**config.mk**
```make
export PLATFORM = ihp-sg13g2
export DESIGN_NAME = sa_skew_feeder
export DESIGN_NICKNAME = d
export VERILOG_FILES = /design/src/rtl/sa_skew_feeder.sv
export SDC_FILE = /design/constraint.sdc
export NUM_CORES = 1
export LEC_CHECK = 0
export ABC_AREA = 0
export BUFFER_PORTS_ARGS = -buffer_cell sg13g2_buf_2
export CAP_MARGIN = 40
export CORE_ASPECT_RATIO = 0.9
export CORE_MARGIN = 25
export CORE_UTILIZATION = 51
export CTS_BUF_LIST = sg13g2_buf_16
export DETAILED_ROUTE_END_ITERATION = 7
export HOLD_SLACK_MARGIN = 0.06
export MAX_ROUTING_LAYER = Metal4
export PLACE_DENSITY_LB_ADDON = 0.2
export SLEW_MARGIN = 20
export SYNTH_ARGS = -nofsm -noshare
export SYNTH_HDL_FRONTEND = slang
export SYNTH_SLANG_ARGS = --single-unit
```
**constraint.sdc**
```tcl
create_clock -name clk -period 1.37 [get_ports clk]
set_input_delay 0.137 -clock clk [delete_from_list [all_inputs] [get_ports clk]]
set_output_delay 0.137 -clock clk [all_outputs]
set_load 0.02 [all_outputs]
```
**src/rtl/sa_skew_feeder.sv**
```systemverilog
// Row-vector feeder for the left edge of an M-row systolic array.
// Accepts one M-lane vector per cycle and emits it with lane r delayed r
// cycles relative to lane 0. After the last vector, it drains the skew with
// zero bubbles and pulses done.
module sa_skew_feeder #(
  parameter int unsigned M     = 3,
  parameter int unsigned CNT_W = 16
) (
  input  logic              clk,
  input  logic              reset,
  input  logic              start,
  input  logic [CNT_W-1:0]  len,
  input  logic              in_valid,
  output logic              in_ready,
  input  logic [64*M-1:0]   in_data,
  output logic [64*M-1:0]   out_left,
  output logic [M-1:0]      out_lane_valid,
  output logic              busy,
  output logic              done
);

  localparam int unsigned EW         = 64;
  localparam int unsigned FC_W       = (M > 1) ? $clog2(M) : 1;
  // The drain takes M-1 cycles; the counter runs from M-2 down to 0.
  localparam int unsigned FLUSH_LAST = (M > 1) ? (M - 2) : 0;
  localparam bit          HAS_FLUSH  = (M > 1);

  typedef enum logic [1:0] {
    IDLE   = 2'd0,
    STREAM = 2'd1,
    FLUSH  = 2'd2
  } state_e;

  state_e            state_q, state_d;
  logic [CNT_W-1:0]  cnt_q, cnt_d;
  logic [FC_W-1:0]   fc_q, fc_d;
  logic              in_ready_q;
  logic              busy_q;
  logic              done_q, done_d;
  logic              accept_c;

  // A vector is taken only while streaming; in_ready_q mirrors STREAM.
  assign accept_c = in_valid & in_ready_q;

  // Next-state logic: job sequencing, remaining-vector and drain counters.
  always_comb begin
    state_d = state_q;
    cnt_d   = cnt_q;
    fc_d    = fc_q;
    done_d  = 1'b0;
    unique case (state_q)
      IDLE: begin
        // The done cycle is still part of the previous job, so start is
        // ignored while done_q is high.
        if (start && !done_q) begin
          if (len != '0) begin
            cnt_d   = len;
            state_d = STREAM;
          end else begin
            done_d  = 1'b1;
          end
        end
      end
      STREAM: begin
        if (accept_c) begin
          cnt_d = cnt_q - CNT_W'(1);
          if (cnt_q == CNT_W'(1)) begin
            if (HAS_FLUSH) begin
              state_d = FLUSH;
              fc_d    = FC_W'(FLUSH_LAST);
            end else begin
              state_d = IDLE;
              done_d  = 1'b1;
            end
          end
        end
      end
      FLUSH: begin
        if (fc_q == '0) begin
          state_d = IDLE;
          done_d  = 1'b1;
        end else begin
          fc_d = fc_q - FC_W'(1);
        end
      end
      default: begin
        state_d = IDLE;
      end
    endcase
  end

  // State and control registers; outputs are decoded from next-state.
  always_ff @(posedge clk or negedge reset) begin
    if (!reset) begin
      state_q    <= IDLE;
      cnt_q      <= '0;
      fc_q       <= '0;
      in_ready_q <= 1'b0;
      busy_q     <= 1'b0;
      done_q     <= 1'b0;
    end else begin
      state_q    <= state_d;
      cnt_q      <= cnt_d;
      fc_q       <= fc_d;
      in_ready_q <= (state_d == STREAM);
      // busy covers the done cycle of a real job but never a len=0 start.
      busy_q     <= (state_d != IDLE) | (done_d & (state_q != IDLE));
      done_q     <= done_d;
    end
  end

  assign in_ready = in_ready_q;
  assign busy     = busy_q;
  assign done     = done_q;

  // Per-lane delay lines: lane r holds r+1 stages of data and valid.
  for (genvar r = 0; r < M; r++) begin : g_lane
    logic [EW-1:0] d_q [r+1];
    logic          v_q [r+1];

    // Stage 0 injects the accepted element or a zero bubble; later stages shift.
    always_ff @(posedge clk or negedge reset) begin
      if (!reset) begin
        for (int j = 0; j <= r; j++) begin
          d_q[j] <= '0;
          v_q[j] <= 1'b0;
        end
      end else begin
        d_q[0] <= accept_c ? in_data[EW*r +: EW] : '0;
        v_q[0] <= accept_c;
        for (int j = 1; j <= r; j++) begin
          d_q[j] <= d_q[j-1];
          v_q[j] <= v_q[j-1];
        end
      end
    end

    assign out_left[EW*r +: EW] = d_q[r];
    assign out_lane_valid[r]    = v_q[r];
  end

endmodule

```
**ihp-sg13g2_excerpts/config.mk**
```make
# Some lines of ihp-sg13g2/config.mk
# The design's config.mk overrides what is set with ?=.
export DONT_USE_CELLS += \
sg13g2_lgcp_1 \
sg13g2_sighold \
sg13g2_slgcp_1 \
sg13g2_dfrbp_2
export CORE_MARGIN ?= 17.5
export PLACE_DENSITY ?= 0.65
export MIN_ROUTING_LAYER    ?= Metal2
export MAX_ROUTING_LAYER    ?= Metal5
```
**ihp-sg13g2_excerpts/tech.lef**
```lef
# Some lines of ihp-sg13g2/lef/sg13g2_tech.lef
LAYER Metal2
  TYPE ROUTING ;
  DIRECTION VERTICAL ;
  PITCH 0.48 ;
  WIDTH 0.20 ;
END Metal2
LAYER Metal3
  TYPE ROUTING ;
  DIRECTION HORIZONTAL ;
  PITCH 0.42 ;
  WIDTH 0.20 ;
END Metal3
LAYER Metal4
  TYPE ROUTING ;
  DIRECTION VERTICAL ;
  PITCH 0.48 ;
  WIDTH 0.20 ;
END Metal4
LAYER Metal5
  TYPE ROUTING ;
  DIRECTION HORIZONTAL ;
  PITCH 0.42 ;
  WIDTH 0.20 ;
END Metal5
# Some lines of ihp-sg13g2/lef/sg13g2_stdcell.lef
SITE CoreSite
  CLASS CORE ;
  SIZE 0.48 BY 3.78 ;
END CoreSite
```
**ihp-sg13g2_excerpts/setRC.tcl**
```tcl
# Some lines of ihp-sg13g2/setRC.tcl
# Resistance in kohm and capacitance in pF, per um of wire. Final timing uses extracted values instead.
set_layer_rc -layer Metal2 -resistance 2.53519E-03 -capacitance 1.69121E-04
set_layer_rc -layer Metal3 -resistance 1.54329E-03 -capacitance 1.82832E-04
set_layer_rc -layer Metal4 -resistance 6.31424E-04 -capacitance 1.66454E-04
set_layer_rc -layer Metal5 -resistance 6.84051E-04 -capacitance 8.57431E-05
set_wire_rc -signal -resistance 2.07259E-03 -capacitance 1.73072E-04
set_wire_rc -clock -resistance 2.48603E-03 -capacitance 1.44812E-04
```
**ihp-sg13g2_excerpts/cells.lib**
```liberty
/* Excerpt of the cell library that the flow read, with its values unchanged. Cells: for some kinds
   of gate, the type with the most total area after synthesis (run 1). Some cells of the worst setup
   path after synthesis (run 1) are included. Delay tables are given for some arcs of that path, cut
   to the rows and columns near its slews and loads. Of an arc's conditions, only those that set its
   delay on the path are kept. The other tables are samples, cut to their first index points.
   Everything else is left out. */
/* ihp-sg13g2/lib/sg13g2_stdcell_typ_1p20V_25C.lib */
library (sg13g2_stdcell_typ_1p20V_25C) {
  delay_model : table_lookup;
  capacitive_load_unit (1,pf);
  leakage_power_unit : "1pW";
  time_unit : "1ns";
  voltage_unit : "1V";
  nom_temperature : 25;
  nom_voltage : 1.2;
  operating_conditions (sg13g2_stdcell_typ_1p20V_25C) {
    process : 1;
    temperature : 25;
    voltage : 1.2;
  }
  power_lut_template (POWER_7x7ds1) {
    variable_1 : input_transition_time;
    variable_2 : total_output_net_capacitance;
  }
  lu_table_template (TIMING_DELAY_7x7ds1) {
    variable_1 : input_net_transition;
    variable_2 : total_output_net_capacitance;
  }
  power_lut_template (passive_POWER_7x1ds1) {
    variable_1 : input_transition_time;
  }
  cell (sg13g2_a21o_1) {
    area : 12.7008;
    pin (X) {
      direction : "output";
      function : "((A1*A2)+B1)";
      timing () {
        related_pin : "B1";
        timing_sense : positive_unate;
        timing_type : combinational;
        when : "(A1 * !A2)";
        cell_rise (TIMING_DELAY_7x7ds1) {
          index_1 ("0.0186, 0.0966");
          index_2 ("0.001, 0.0234");
          values ( \
            "0.0528939, 0.119182", \
            "0.0869486, 0.154797" \
          );
        }
      }
    }
    pin (A1) {
      direction : "input";
      capacitance : 0.00271758;
    }
    pin (A2) {
      direction : "input";
      capacitance : 0.00280734;
    }
    pin (B1) {
      direction : "input";
      capacitance : 0.00263163;
    }
  }
  cell (sg13g2_a21oi_1) {
    area : 9.072;
    cell_leakage_power : 114.477;
    pin (Y) {
      direction : "output";
      function : "!((A1*A2)+B1)";
    }
    pin (A1) {
      direction : "input";
      capacitance : 0.00301392;
    }
    pin (A2) {
      direction : "input";
      capacitance : 0.00304949;
    }
    pin (B1) {
      direction : "input";
      capacitance : 0.00287829;
    }
  }
  cell (sg13g2_and2_1) {
    area : 9.072;
    cell_leakage_power : 137.61;
    pin (X) {
      direction : "output";
      function : "(A*B)";
      timing () {
        related_pin : "B";
        timing_sense : positive_unate;
        timing_type : combinational;
        cell_rise (TIMING_DELAY_7x7ds1) {
          index_1 ("0.0186, 0.0966");
          index_2 ("0.001, 0.0234");
          values ( \
            "0.0708644, 0.139707", \
            "0.101782, 0.171414" \
          );
        }
      }
      internal_power () {
        related_pin : "B";
        rise_power (POWER_7x7ds1) {
          index_1 ("0.0186, 0.0966, 0.174");
          index_2 ("0.001, 0.0234");
          values ( \
            "0.00794628, 0.00835555", \
            "0.00769558, 0.00806195", \
            "0.00764991, 0.00795531" \
          );
        }
      }
    }
    pin (A) {
      direction : "input";
      capacitance : 0.00254256;
    }
    pin (B) {
      direction : "input";
      capacitance : 0.00253612;
    }
  }
  cell (sg13g2_buf_1) {
    area : 7.2576;
    cell_leakage_power : 110.317;
    pin (X) {
      direction : "output";
      function : "A";
    }
    pin (A) {
      direction : "input";
      capacitance : 0.00226339;
    }
  }
  cell (sg13g2_buf_4) {
    area : 14.5152;
    pin (X) {
      direction : "output";
      function : "A";
      timing () {
        related_pin : "A";
        timing_sense : positive_unate;
        timing_type : combinational;
        cell_rise (TIMING_DELAY_7x7ds1) {
          index_1 ("0.0186, 0.0966, 0.174");
          index_2 ("0.001, 0.0936, 0.156");
          values ( \
            "0.0708627, 0.146472, 0.190494", \
            "0.112562, 0.189354, 0.233147", \
            "0.142069, 0.221334, 0.264958" \
          );
        }
      }
    }
    pin (A) {
      direction : "input";
      capacitance : 0.00370215;
    }
  }
  cell (sg13g2_dfrbpq_1) {
    area : 48.9888;
    cell_leakage_power : 510.516;
    pin (Q) {
      direction : "output";
      function : "IQ";
      timing () {
        related_pin : "CLK";
        timing_sense : non_unate;
        timing_type : rising_edge;
        cell_rise (TIMING_DELAY_7x7ds1) {
          index_1 ("0.0186, 0.0966, 0.174");
          index_2 ("0.0234, 0.039");
          values ( \
            "0.221556, 0.264872", \
            "0.259702, 0.303134", \
            "0.28525, 0.328671" \
          );
        }
      }
    }
    pin (CLK) {
      direction : "input";
      capacitance : 0.00276968;
      internal_power () {
        rise_power (passive_POWER_7x1ds1) {
          index_1 ("0.0186, 0.0966, 0.174");
          values ( \
            "0.0110468, 0.0106605, 0.0106869" \
          );
        }
      }
    }
    pin (D) {
      direction : "input";
      capacitance : 0.00141962;
    }
    pin (RESET_B) {
      direction : "input";
      capacitance : 0.00508666;
    }
    ff (IQ,IQN) {
      clear : "RESET_B'";
      clocked_on : "CLK";
      next_state : "D";
    }
  }
  cell (sg13g2_nor2b_1) {
    area : 9.072;
    pin (Y) {
      direction : "output";
      function : "!(A+!B_N)";
      timing () {
        related_pin : "B_N";
        timing_sense : positive_unate;
        timing_type : combinational;
        cell_rise (TIMING_DELAY_7x7ds1) {
          index_1 ("0.0966, 0.174");
          index_2 ("0.001, 0.0234");
          values ( \
            "0.105429, 0.236985", \
            "0.126989, 0.258726" \
          );
        }
      }
    }
    pin (A) {
      direction : "input";
      capacitance : 0.00292348;
    }
    pin (B_N) {
      direction : "input";
      capacitance : 0.00226593;
    }
  }
  cell (sg13g2_o21ai_1) {
    area : 9.072;
    cell_leakage_power : 126.64;
    pin (Y) {
      direction : "output";
      function : "!((A1+A2)*B1)";
      timing () {
        related_pin : "B1";
        timing_sense : negative_unate;
        timing_type : combinational;
        when : "(!A1 * A2)";
        cell_fall (TIMING_DELAY_7x7ds1) {
          index_1 ("0.0186, 0.0966, 0.174");
          index_2 ("0.001, 0.0234");
          values ( \
            "0.0305325, 0.125421", \
            "0.0513187, 0.164905", \
            "0.0623565, 0.198658" \
          );
        }
      }
    }
    pin (A1) {
      direction : "input";
      capacitance : 0.00337155;
    }
    pin (A2) {
      direction : "input";
      capacitance : 0.0033406;
    }
    pin (B1) {
      direction : "input";
      capacitance : 0.00320963;
    }
  }
}
```
# After elaboration in Yosys (flattened, before gate mapping)
# Cells that the tools add are included.
# totals
reg_bits	410
# classes
addsub	2
n_eq_ne	9
n_mux	21
bitwise_logic	3
n_reduce_logical	11
# ops
operator	count
64-bit 2-to-1 mux	3
16-bit 2-to-1 mux	3
16-bit case mux with 2 select lines	1
16-bit by 1-bit == test with 1-bit output (second input constant)	1
2-bit 2-to-1 mux	8
16-bit nonzero test	1
16-bit by 1-bit subtractor with 16-bit output (second input constant)	1
2-bit inequality test (second input constant)	5
4-bit AND reduction	2
2-bit nonzero test	4
2-bit case mux with 3 select lines	1
2-bit by 1-bit == test with 1-bit output (second input constant)	2
2-bit logical NOT	2
2-bit case mux with 2 select lines	1
1-bit 2-to-1 mux	3
1-bit AND	2
2-bit == test (second input constant)	1
1-bit case mux with 2 select lines	1
2-bit by 1-bit subtractor with 2-bit output (second input constant)	1
1-bit logical AND	1
1-bit logical NOT	1
1-bit bitwise OR	1

# Longest topological paths before layout
# Gate-level depths: netlist (run 1).
# depth
word_depth	6
mapped_depth	8
depth_no_buf	5

# Worst setup path after synthesis (run 1)
# No wires, ideal clock.
# synth_path
path_kind	reg2reg
start	reg state_q[0]
end	reg cnt_q[9]
arrival_ns	0.939
required_time_ns	1.243
slack_ns	0.303
path_stages_with_launch	9
path_cell_list	dfrbpq_1 nor2b_1 buf_2 and2_1 a21o_1 buf_4 buf_8 o21ai_1 a22oi_1
# synth_between
elab_chain_len	3
# synth_lines
item	line_no	source
start: declaration	34	state_e state_q, state_d;
start signal: assignment	102	state_q <= state_d;
2-bit by 1-bit == test with 1-bit output / 2-bit logical NOT (equally long branches)	51	unique case (state_q)
2-bit inequality test (no source line) / 2-bit nonzero test (equally long branches)	--	
4-bit AND reduction (no source line)	--	
end signal: assignment	103	cnt_q <= cnt_d;
end: declaration	35	logic [CNT_W-1:0] cnt_q, cnt_d;
# Several ways; a longest one is shown, not always the timed one.
# A chain may end at the register's enable or synchronous reset.

# Worst setup path after layout (run 1)
# layout_path
start	reg cnt_q[0]
end	reg cnt_q[14]
# layout_between
elab_chain_len	3
# layout_lines
item	line_no	source
16-bit by 1-bit subtractor with 16-bit output	66	cnt_d = cnt_q - CNT_W'(1);
16-bit 2-to-1 mux	65	if (accept_c) begin
16-bit case mux with 2 select lines	51	
# Every way passes these cells. The select of a mux whose other input is x is not followed.

# Cells and area after synthesis (run 1), for the excerpt's cell types
# synth_cell_usage
cell_type	count	total_area_um2
dfrbpq_1	409	20036.4
and2_1	195	1769.0
buf_1	154	1117.7
o21ai_1	24	217.7
a21oi_1	19	172.4
a21o_1	5	63.5
buf_4	2	29.0
nor2b_1	1	9.1
other types (20)	86	839.8
all cells	895	24254.6

# Worst setup path after synthesis (run 1), arc by arc
# No wires, ideal clock.
# synth_launch
path_kind	reg2reg
launch_clk_at_ns	0.0000
# synth_path_arcs
cell_type	arc	edge_in_out	input_transition_ns	fanout	output_load_pF	arc_delay_ns
dfrbpq_1	CLK to Q	rise to rise	0.0000	6	0.0330	0.2391
nor2b_1	B_N to Y	rise to rise	0.1415	1	0.0027	0.1277
buf_2	A to X	rise to rise	0.0462	8	0.0297	0.1135
and2_1	B to X	rise to rise	0.0713	1	0.0027	0.0970
a21o_1	B1 to X	rise to rise	0.0264	1	0.0039	0.0648
buf_4	A to X	rise to rise	0.0365	4	0.0243	0.0995
buf_8	A to X	rise to rise	0.0418	10	0.0308	0.0788
o21ai_1	B1 to Y	rise to fall	0.0298	1	0.0030	0.0424
a22oi_1	A2 to Y	fall to rise	0.0518	1	0.0014	0.0766
# synth_capture
arrival_ns	0.9394
required_time_ns	1.2429
slack_ns	0.3035

==> qor.tcl, run 1 <==
set qor(status) {completed}
set qor(grt_start_max_net_pins) 9
set qor(viasPerCell) 5.44
set qor(n_tap_cell) 0
set qor(stdcell_count) 1536
set qor(floorplan.initialDensity) 0.519
set qor(final_layout_size_suffix_gt1_frac) 0.348
set qor(element_type_at_the_critical_path_end) {register}
set qor(antenna_cells_inserted) 0
set qor(synth.yosys.warnings) 1
set qor(fmax_ghz) 0.850
set qor(ctsRootBufferMaster) {buf_16}
set qor(power-per-cell-area_nw_per_um2) 876
set qor(tritoncts.num_buffers) 61
set qor(timing.final.hold_violations) 0
set qor(drc) 0
set qor(totalWireLength_um) 53100
set qor(syn2layout_area_growth_pct) 40.4
set qor(min_period_over_period) 0.858
set qor(clkLatencyLatePin_ps) 280
set qor(synthesis.nets) 1107
set qor(first_global_vias) 8710
set qor(worst_clock_skew_ps) 6.37
set qor(layout.filler_cells) 1707
set qor(gr-total-overflow) 0
set qor(final_cell_mix) {451 x buf_2, 409 x dfrbpq_1, 195 x and2_1, 192 x dlygate4sd3_1, 78 x buf_1}
set qor(cts_hold_repair.buffers) 192
set qor(period_minus_slack_ps) 1180
set qor(hold-path-cell-count) 3
set qor(synth-seq-area-share) 0.826
set qor(timing.setup.critical_path_class) {register to register}
set qor(clock_sinks) 409
set qor(tritoncts) {done}
set qor(total_leakage_power_nw) 1160
set qor(critical_path.max_fanout) 6
set qor(cts.clk_slew.worst_paths_ps) 30
set qor(grt_pass1_wl_um) 75700
set qor(dpl-instance-area_um2) 27900
set qor(hpwl_um) 36700
set qor(grt_setup_unrepaired) {false}
set qor(io_buffer_count) 409
set qor(fin_nets) 1744
set qor(final_common_cell) {buf_2}
set qor(detail_route.wl_per_cell_um) 34.6
set qor(residual_antenna_violating_net_count_after_detailed_routing) 0
set qor(post_layout_inst_area_um2) 34100
set qor(synthesis.instances) 895
set qor(placedCellCount) 1277
set qor(setup_viol_count_final) 0
set qor(core_um2) 46700
set qor(gp_congestion) 0.761
set qor(setup.worst_path.start_class) {register}
set qor(vdd.ir_drop.worst_v) 0.00969
set qor(clock_tree.buffer_depth) 3
set qor(pin_count) 410
set qor(hold_path.class) {input pin to register}
set qor(first_iter_violations) 543
set qor(dieArea_um2) 71900
set qor(num_vias) 8354
set qor(timing.max_slew.rel_slack) 0.898
set qor(drv_slew) 0
set qor(timing.critical_path.required_ps) 1520
set qor(data_arrival_time_of_the_critical_path_ps) 1320
set qor(netlist_cell_types) 28
set qor(floorplan.die.height_um) 257
set qor(postSynthAreaPerCell_um2) 27.1
set qor(cts_resized) 0
set qor(detailedRoute.firstPassIterationCount) 4
set qor(reg2regPathDepth) 5
set qor(fin_tns_setup_ps) 0
set qor(total_power_mw) 29.9
set qor(postCtsSetupRepairBufs) 0
set qor(rows) 54
set qor(netlist_area_um2) 24300
set qor(tightestPinTransition_ps) 256
set qor(antenna_found_initial) 0
set qor(clock_tree.htree_level_count) 3
set qor(dieWidth_um) 280
set qor(total_routing_resource_utilization_after_global_routing) 0.132
set qor(number_of_synthesized_register_bits) 409
set qor(max-cap-violations) 0
set qor(drv_fanout) 0
-- cell families (layout without fill, tap and decap cells) --
family | count (synthesis) | count (layout) | share of synthesized area
AOI/OAI and AO/OA | 56 | 56 | 0.0223
buffers and inverters | 174 | 815 | 0.0537
DFF | 409 | 409 | 0.826
muxes | 1 | 1 | 0.000748
and+or+nand+nor | 255 | 255 | 0.0972
-- synthesized netlist by cell type (all sizes together) --
master / count / area share
and4: 3 / 0.0019
nor3: 5 / 0.0025
a21o: 5 / 0.0026
a21oi: 19 / 0.0071
and3: 1 / 0.00052
or4: 2 / 0.0012
nor4: 7 / 0.0031
nand3b: 1 / 0.00052
or3: 1 / 0.00052
inv: 14 / 0.0031
and2: 195 / 0.073
nand4: 7 / 0.0031
a22oi: 8 / 0.0036
nor2: 6 / 0.0018
dfrbpq: 409 / 0.83
nand3: 7 / 0.0026
nor2b: 2 / 0.00090
nand2b: 2 / 0.00075
o21ai: 24 / 0.0090
nand2: 16 / 0.0048
buf: 160 / 0.051
mux2: 1 / 0.00075
-- flip-flops by register name (all words and copies together), names as in the netlist --
name            count
busy                1
state_q             2
out_left          128
out_lane_valid      1
done                1
g_lane.d_q        256
cnt_q              16
g_lane.v_q          2
fc_q                2
-- cell type report --
| class | instances | area [um2] | share of cell area |
|---|---|---|---|
| Multi-Input combinational cell | 312 | 2920 | 0.0856 |
| Inverter | 14 | 76.2 | 0.00224 |
| Sequential cell | 409 | 20000 | 0.588 |
| Clock inverter | 1 | 5.44 | 0.000160 |
| Timing Repair Buffer | 734 | 8040 | 0.236 |
| Clock buffer | 66 | 2990 | 0.0879 |
-- worst max-delay path: stages, from the launching register on --
cell      delay, ps
dfrbpq_1        230
nor3_2          210
nand4_1         270
or4_1           220
o21ai_1          50
a22oi_1          80
-- where the power goes --
group	total [mW]	switching [mW]	internal [mW]
combinational	1.99	1.02	0.973
sequential	17.5	0.237	17.2
clock	10.4	3.38	6.99
total	29.9	4.63	25.2
-- through the flow --
stage / worst slack, ps / utilization / hold slack (ps)
2_1_floorplan: 303 / - / 184
6_report: 194 / 0.729 / 114
3_5_place_dp: 80.6 / 0.598 / 184
4_1_cts: 187 / 0.729 / 83.8
3_3_place_gp: 40.6 / 0.598 / 184
5_1_grt: 97.3 / 0.729 / 74.8
-- metal layers --
layer / track usage / part of all wire / wire [um] / vias up
Metal4: 0.00216 / 0.023 / 1240 / 0
Metal2: 0.270 / 0.61 / 32300 / 3856
Metal5: - / 0 / 0 / -
Metal3: 0.125 / 0.37 / 19600 / 139
Metal1: - / - / - / 4359
-- final timing paths --
| path | startpoint | slack (ps) | endpoint |
|---|---|---|---|
| min reg2reg | g_lane[2].d_q[159]$_DFF_PN0_ | 190 | g_lane[2].d_q[95]$_DFF_PN0_ |
| max in group asynchronous | reset | 670 | g_lane[1].d_q[75]$_DFF_PN0_ |
| min | len[9] | 110 | cnt_q[9]$_DFFE_PN0P_ |
| max reg2reg | cnt_q[0]$_DFFE_PN0P_ | 190 | cnt_q[14]$_DFFE_PN0P_ |
| max | cnt_q[0]$_DFFE_PN0P_ | 190 | cnt_q[14]$_DFFE_PN0P_ |
| min in group asynchronous | reset | 210 | g_lane[0].d_q[24]$_DFF_PN0_ |
Power figures use the tool's default switching activity.
==> inputs of run 2 (changes only) <==
- CELL_PAD_IN_SITES_DETAIL_PLACEMENT: default -> 1
- CELL_PAD_IN_SITES_GLOBAL_PLACEMENT: default -> 1
- CORE_UTILIZATION: 51 -> 43
==> qor.tcl, run 2 (synthesized netlist as in run 1, its figures left out) <==
set qor(tritoncts.num_buffers) 61 ;# unchanged
set qor(drv_slew) 0 ;# unchanged
set qor(final_layout_size_suffix_gt1_frac) 0.331 ;# -0.0165
set qor(timing.setup.critical_path_class) {register to register}
set qor(worst_clock_skew_ps) 12.1 ;# +5.73 ps
set qor(hpwl_um) 40000 ;# +9.1%
set qor(drc) 0 ;# unchanged
set qor(core_um2) 55700 ;# +19%
set qor(tightestPinTransition_ps) 288 ;# +31.7 ps
set qor(power.clock.fraction) 0.348 ;# about the same
set qor(power.share.sequential) 0.585 ;# about the same
set qor(clock_tree.buffer_depth) 3 ;# unchanged
set qor(largest-register) {g_lane.d_q}
set qor(reg2regPathDepth) 5 ;# unchanged
set qor(grt_setup_unrepaired) {false}
set qor(min-delay-start) {len[9]}
set qor(totalWireLength_um) 55700 ;# +4.8%
set qor(max-cap-violations) 0 ;# unchanged
set qor(comb_power_share) 0.067 ;# about the same
set qor(switching_share) 0.156 ;# +0.00116
set qor(cts_resized) 0 ;# unchanged
set qor(fin_ws_ps) 111 ;# -82.7 ps
set qor(critPathMaxStageDelay_ps) 230 ;# -40 ps
set qor(critical-path-slowest-cell) {dfrbpq_1}
set qor(pin_count) 410 ;# unchanged
set qor(rr_endpoint) {g_lane[0].d_q[53]$_DFF_PN0_}
set qor(status) {completed}
set qor(first_global_vias) 9257 ;# +6.3%
set qor(place_ws_ps) -121 ;# -201 ps
set qor(grt_pass1_wl_um) 80800 ;# +6.7%
set qor(ctsRootBufferMaster) {buf_16}
set qor(wl_metal4_um) 974 ;# -21%
set qor(n_tap_cell) 0 ;# unchanged
set qor(cts.clk_slew.worst_paths_ps) 30 ;# about the same
set qor(data_arrival_time_of_the_critical_path_ps) 1410 ;# +90 ps
set qor(timing.final.hold_violations) 0 ;# unchanged
set qor(final_common_cell) {buf_2}
set qor(syn2layout_area_growth_pct) 40.3
set qor(drt-metal2-wl_um) 34700 ;# +7.5%
set qor(p_sw_mw) 4.67 ;# +0.84%
set qor(antenna_found_initial) 0 ;# unchanged
set qor(clock_sinks) 409 ;# unchanged
set qor(clkLatencyLatePin_ps) 280 ;# about the same
set qor(vdd.ir_drop.worst_v) 0.0133 ;# +37%
set qor(min_to) {cnt_q[9]$_DFFE_PN0P_}
set qor(rows) 59 ;# +9.3%
set qor(floorplan.die.height_um) 275 ;# +7.2%
set qor(grt_start_max_net_pins) 9 ;# unchanged
set qor(setup_viol_count_final) 0 ;# unchanged
set qor(power_report.internal_total_mw) 25.2 ;# about the same
set qor(element_type_at_the_critical_path_end) {register}
set qor(antenna_cells_inserted) 0 ;# unchanged
set qor(detail_route.wl_per_cell_um) 36.1 ;# +4.5%
set qor(drv_fanout) 0 ;# unchanged
set qor(timing.max_slew.rel_slack) 0.885 ;# -0.0126
set qor(total_routing_resource_utilization_after_global_routing) 0.121 ;# -0.0108
set qor(r2r_slack_ps) 110 ;# -80 ps
set qor(dr.max_layer_used) {Metal4}
set qor(clock_tree.htree_level_count) 3 ;# unchanged
set qor(detailroute.wirelength.metal3_um) 20000 ;# +1.8%
set qor(largest_register_ff_count) 256 ;# unchanged
set qor(hold_path.class) {input pin to register}
set qor(num_vias) 8437 ;# +0.99%
set qor(io_buffer_count) 409 ;# unchanged
set qor(timing.critical_path.cells) {and2_1, buf_4, buf_1, buf_1, and2_1}
set qor(min_period_over_period) 0.919 ;# +0.0604
set qor(total_power_mw) 29.9 ;# about the same
set qor(critical_path.max_fanout) 8 ;# +2
set qor(viasPerCell) 5.48 ;# +0.73%
set qor(dieWidth_um) 300 ;# +7.3%
set qor(setup.worst_path.start_class) {register}
set qor(timing.critical_path.required_ps) 1520 ;# about the same
set qor(tritoncts) {done}
set qor(power-per-cell-area_nw_per_um2) 878 ;# +0.21%
set qor(holdWs_ps) 103 ;# -10.3 ps
set qor(first_iter_violations) 379 ;# -30%
set qor(gr-total-overflow) 0 ;# unchanged
set qor(fin_nets) 1748 ;# +0.23%
set qor(hold-path-cell-count) 3 ;# unchanged
set qor(fmax_ghz) 0.795 ;# -6.6%
set qor(floorplan.initialDensity) 0.436 ;# -0.0833
set qor(total_leakage_power_nw) 1550 ;# +34%
set qor(regToRegStartpoint) {state_q[0]$_DFF_PN0_}
set qor(final_cell_mix) {431 x buf_2, 409 x dfrbpq_1, 195 x and2_1, 192 x dlygate4sd3_1, 106 x buf_1}
set qor(period_minus_slack_ps) 1260 ;# +82.7 ps
set qor(dieArea_um2) 82700 ;# +15%
set qor(residual_antenna_violating_net_count_after_detailed_routing) 0 ;# unchanged
set qor(detailedRoute.firstPassIterationCount) 4 ;# unchanged
set qor(gp_congestion) 0.744 ;# -2.3%
-- run 2: cell count changes in the layout (fill, tap and decap cells not counted), sizes merged --
| cell | delta |
|---|---|
| buf | +4 |
-- run 2: worst max path at each step --
stage | end | cells after the start | slack, ps | startpoint
global placement | cnt_q[0]$_DFFE_PN0P_ | 8 | -90 | len[7]
floorplan | cnt_q[9]$_DFFE_PN0P_ | 8 | 300 | state_q[0]$_DFF_PN0_
detailed placement | cnt_q[0]$_DFFE_PN0P_ | 8 | -120 | len[7]
CTS | g_lane[0].d_q[55]$_DFF_PN0_ | 5 | 110 | state_q[0]$_DFF_PN0_
global route | g_lane[0].d_q[53]$_DFF_PN0_ | 5 | 6 | state_q[0]$_DFF_PN0_
finish | g_lane[0].d_q[53]$_DFF_PN0_ | 5 | 110 | state_q[0]$_DFF_PN0_
-- run 2: final cells by class --
cell class	count	area [um2]
Clock buffer	66	2990
Clock inverter	1	5.44
Fill cell	2992	21600
Inverter	14	76.2
Multi-Input combinational cell	312	2920
Sequential cell	409	20000
Timing Repair Buffer	738	7990
-- run 2: per-stage QoR --
step | area, um2 | TNS, ps | std cells | utilization
6_report | 34000 | 0 | 1540 | 0.611
5_1_grt | 34000 | 0 | 1540 | 0.611
4_1_cts | 34000 | 0 | 1540 | 0.611
3_5_place_dp | 27900 | -1420 | 1281 | 0.501
3_3_place_gp | 27900 | -796 | 1281 | 0.501
2_1_floorplan | 24300 | 0 | 895 | -
-- run 2: power by group through the flow --
stage	Sequential (mW)	Clock [mW]	Combinational, mW
after floorplan	17.6	0	0.715
after detailed placement	17.6	0	1.62
after CTS	17.5	10.5	1.98
after global routing	17.5	10.9	2.17
after global placement	17.6	0	1.59
final	17.5	10.4	1.99
-- run 2: timing repair --
action / in CTS / in global routing
hold buffers: 192 / 0
setup buffers: 0 / 0
endpoints found under the hold margin: 192 / 0
-- run 2: routing by layer --
| metal | GRT usage | vias up |
|---|---|---|
| Metal1 | - | 4375 |
| Metal2 | 0.250 | 3974 |
| Metal3 | 0.113 | 88 |
| Metal4 | 0.000566 | 0 |
| Metal5 | - | - |
-- run 2: critical path: cells and delay by family (launching register included) --
family | cells | cell delay [ps]
buf+inv | 3 | 560
flops | 1 | 230
simple gates | 2 | 350
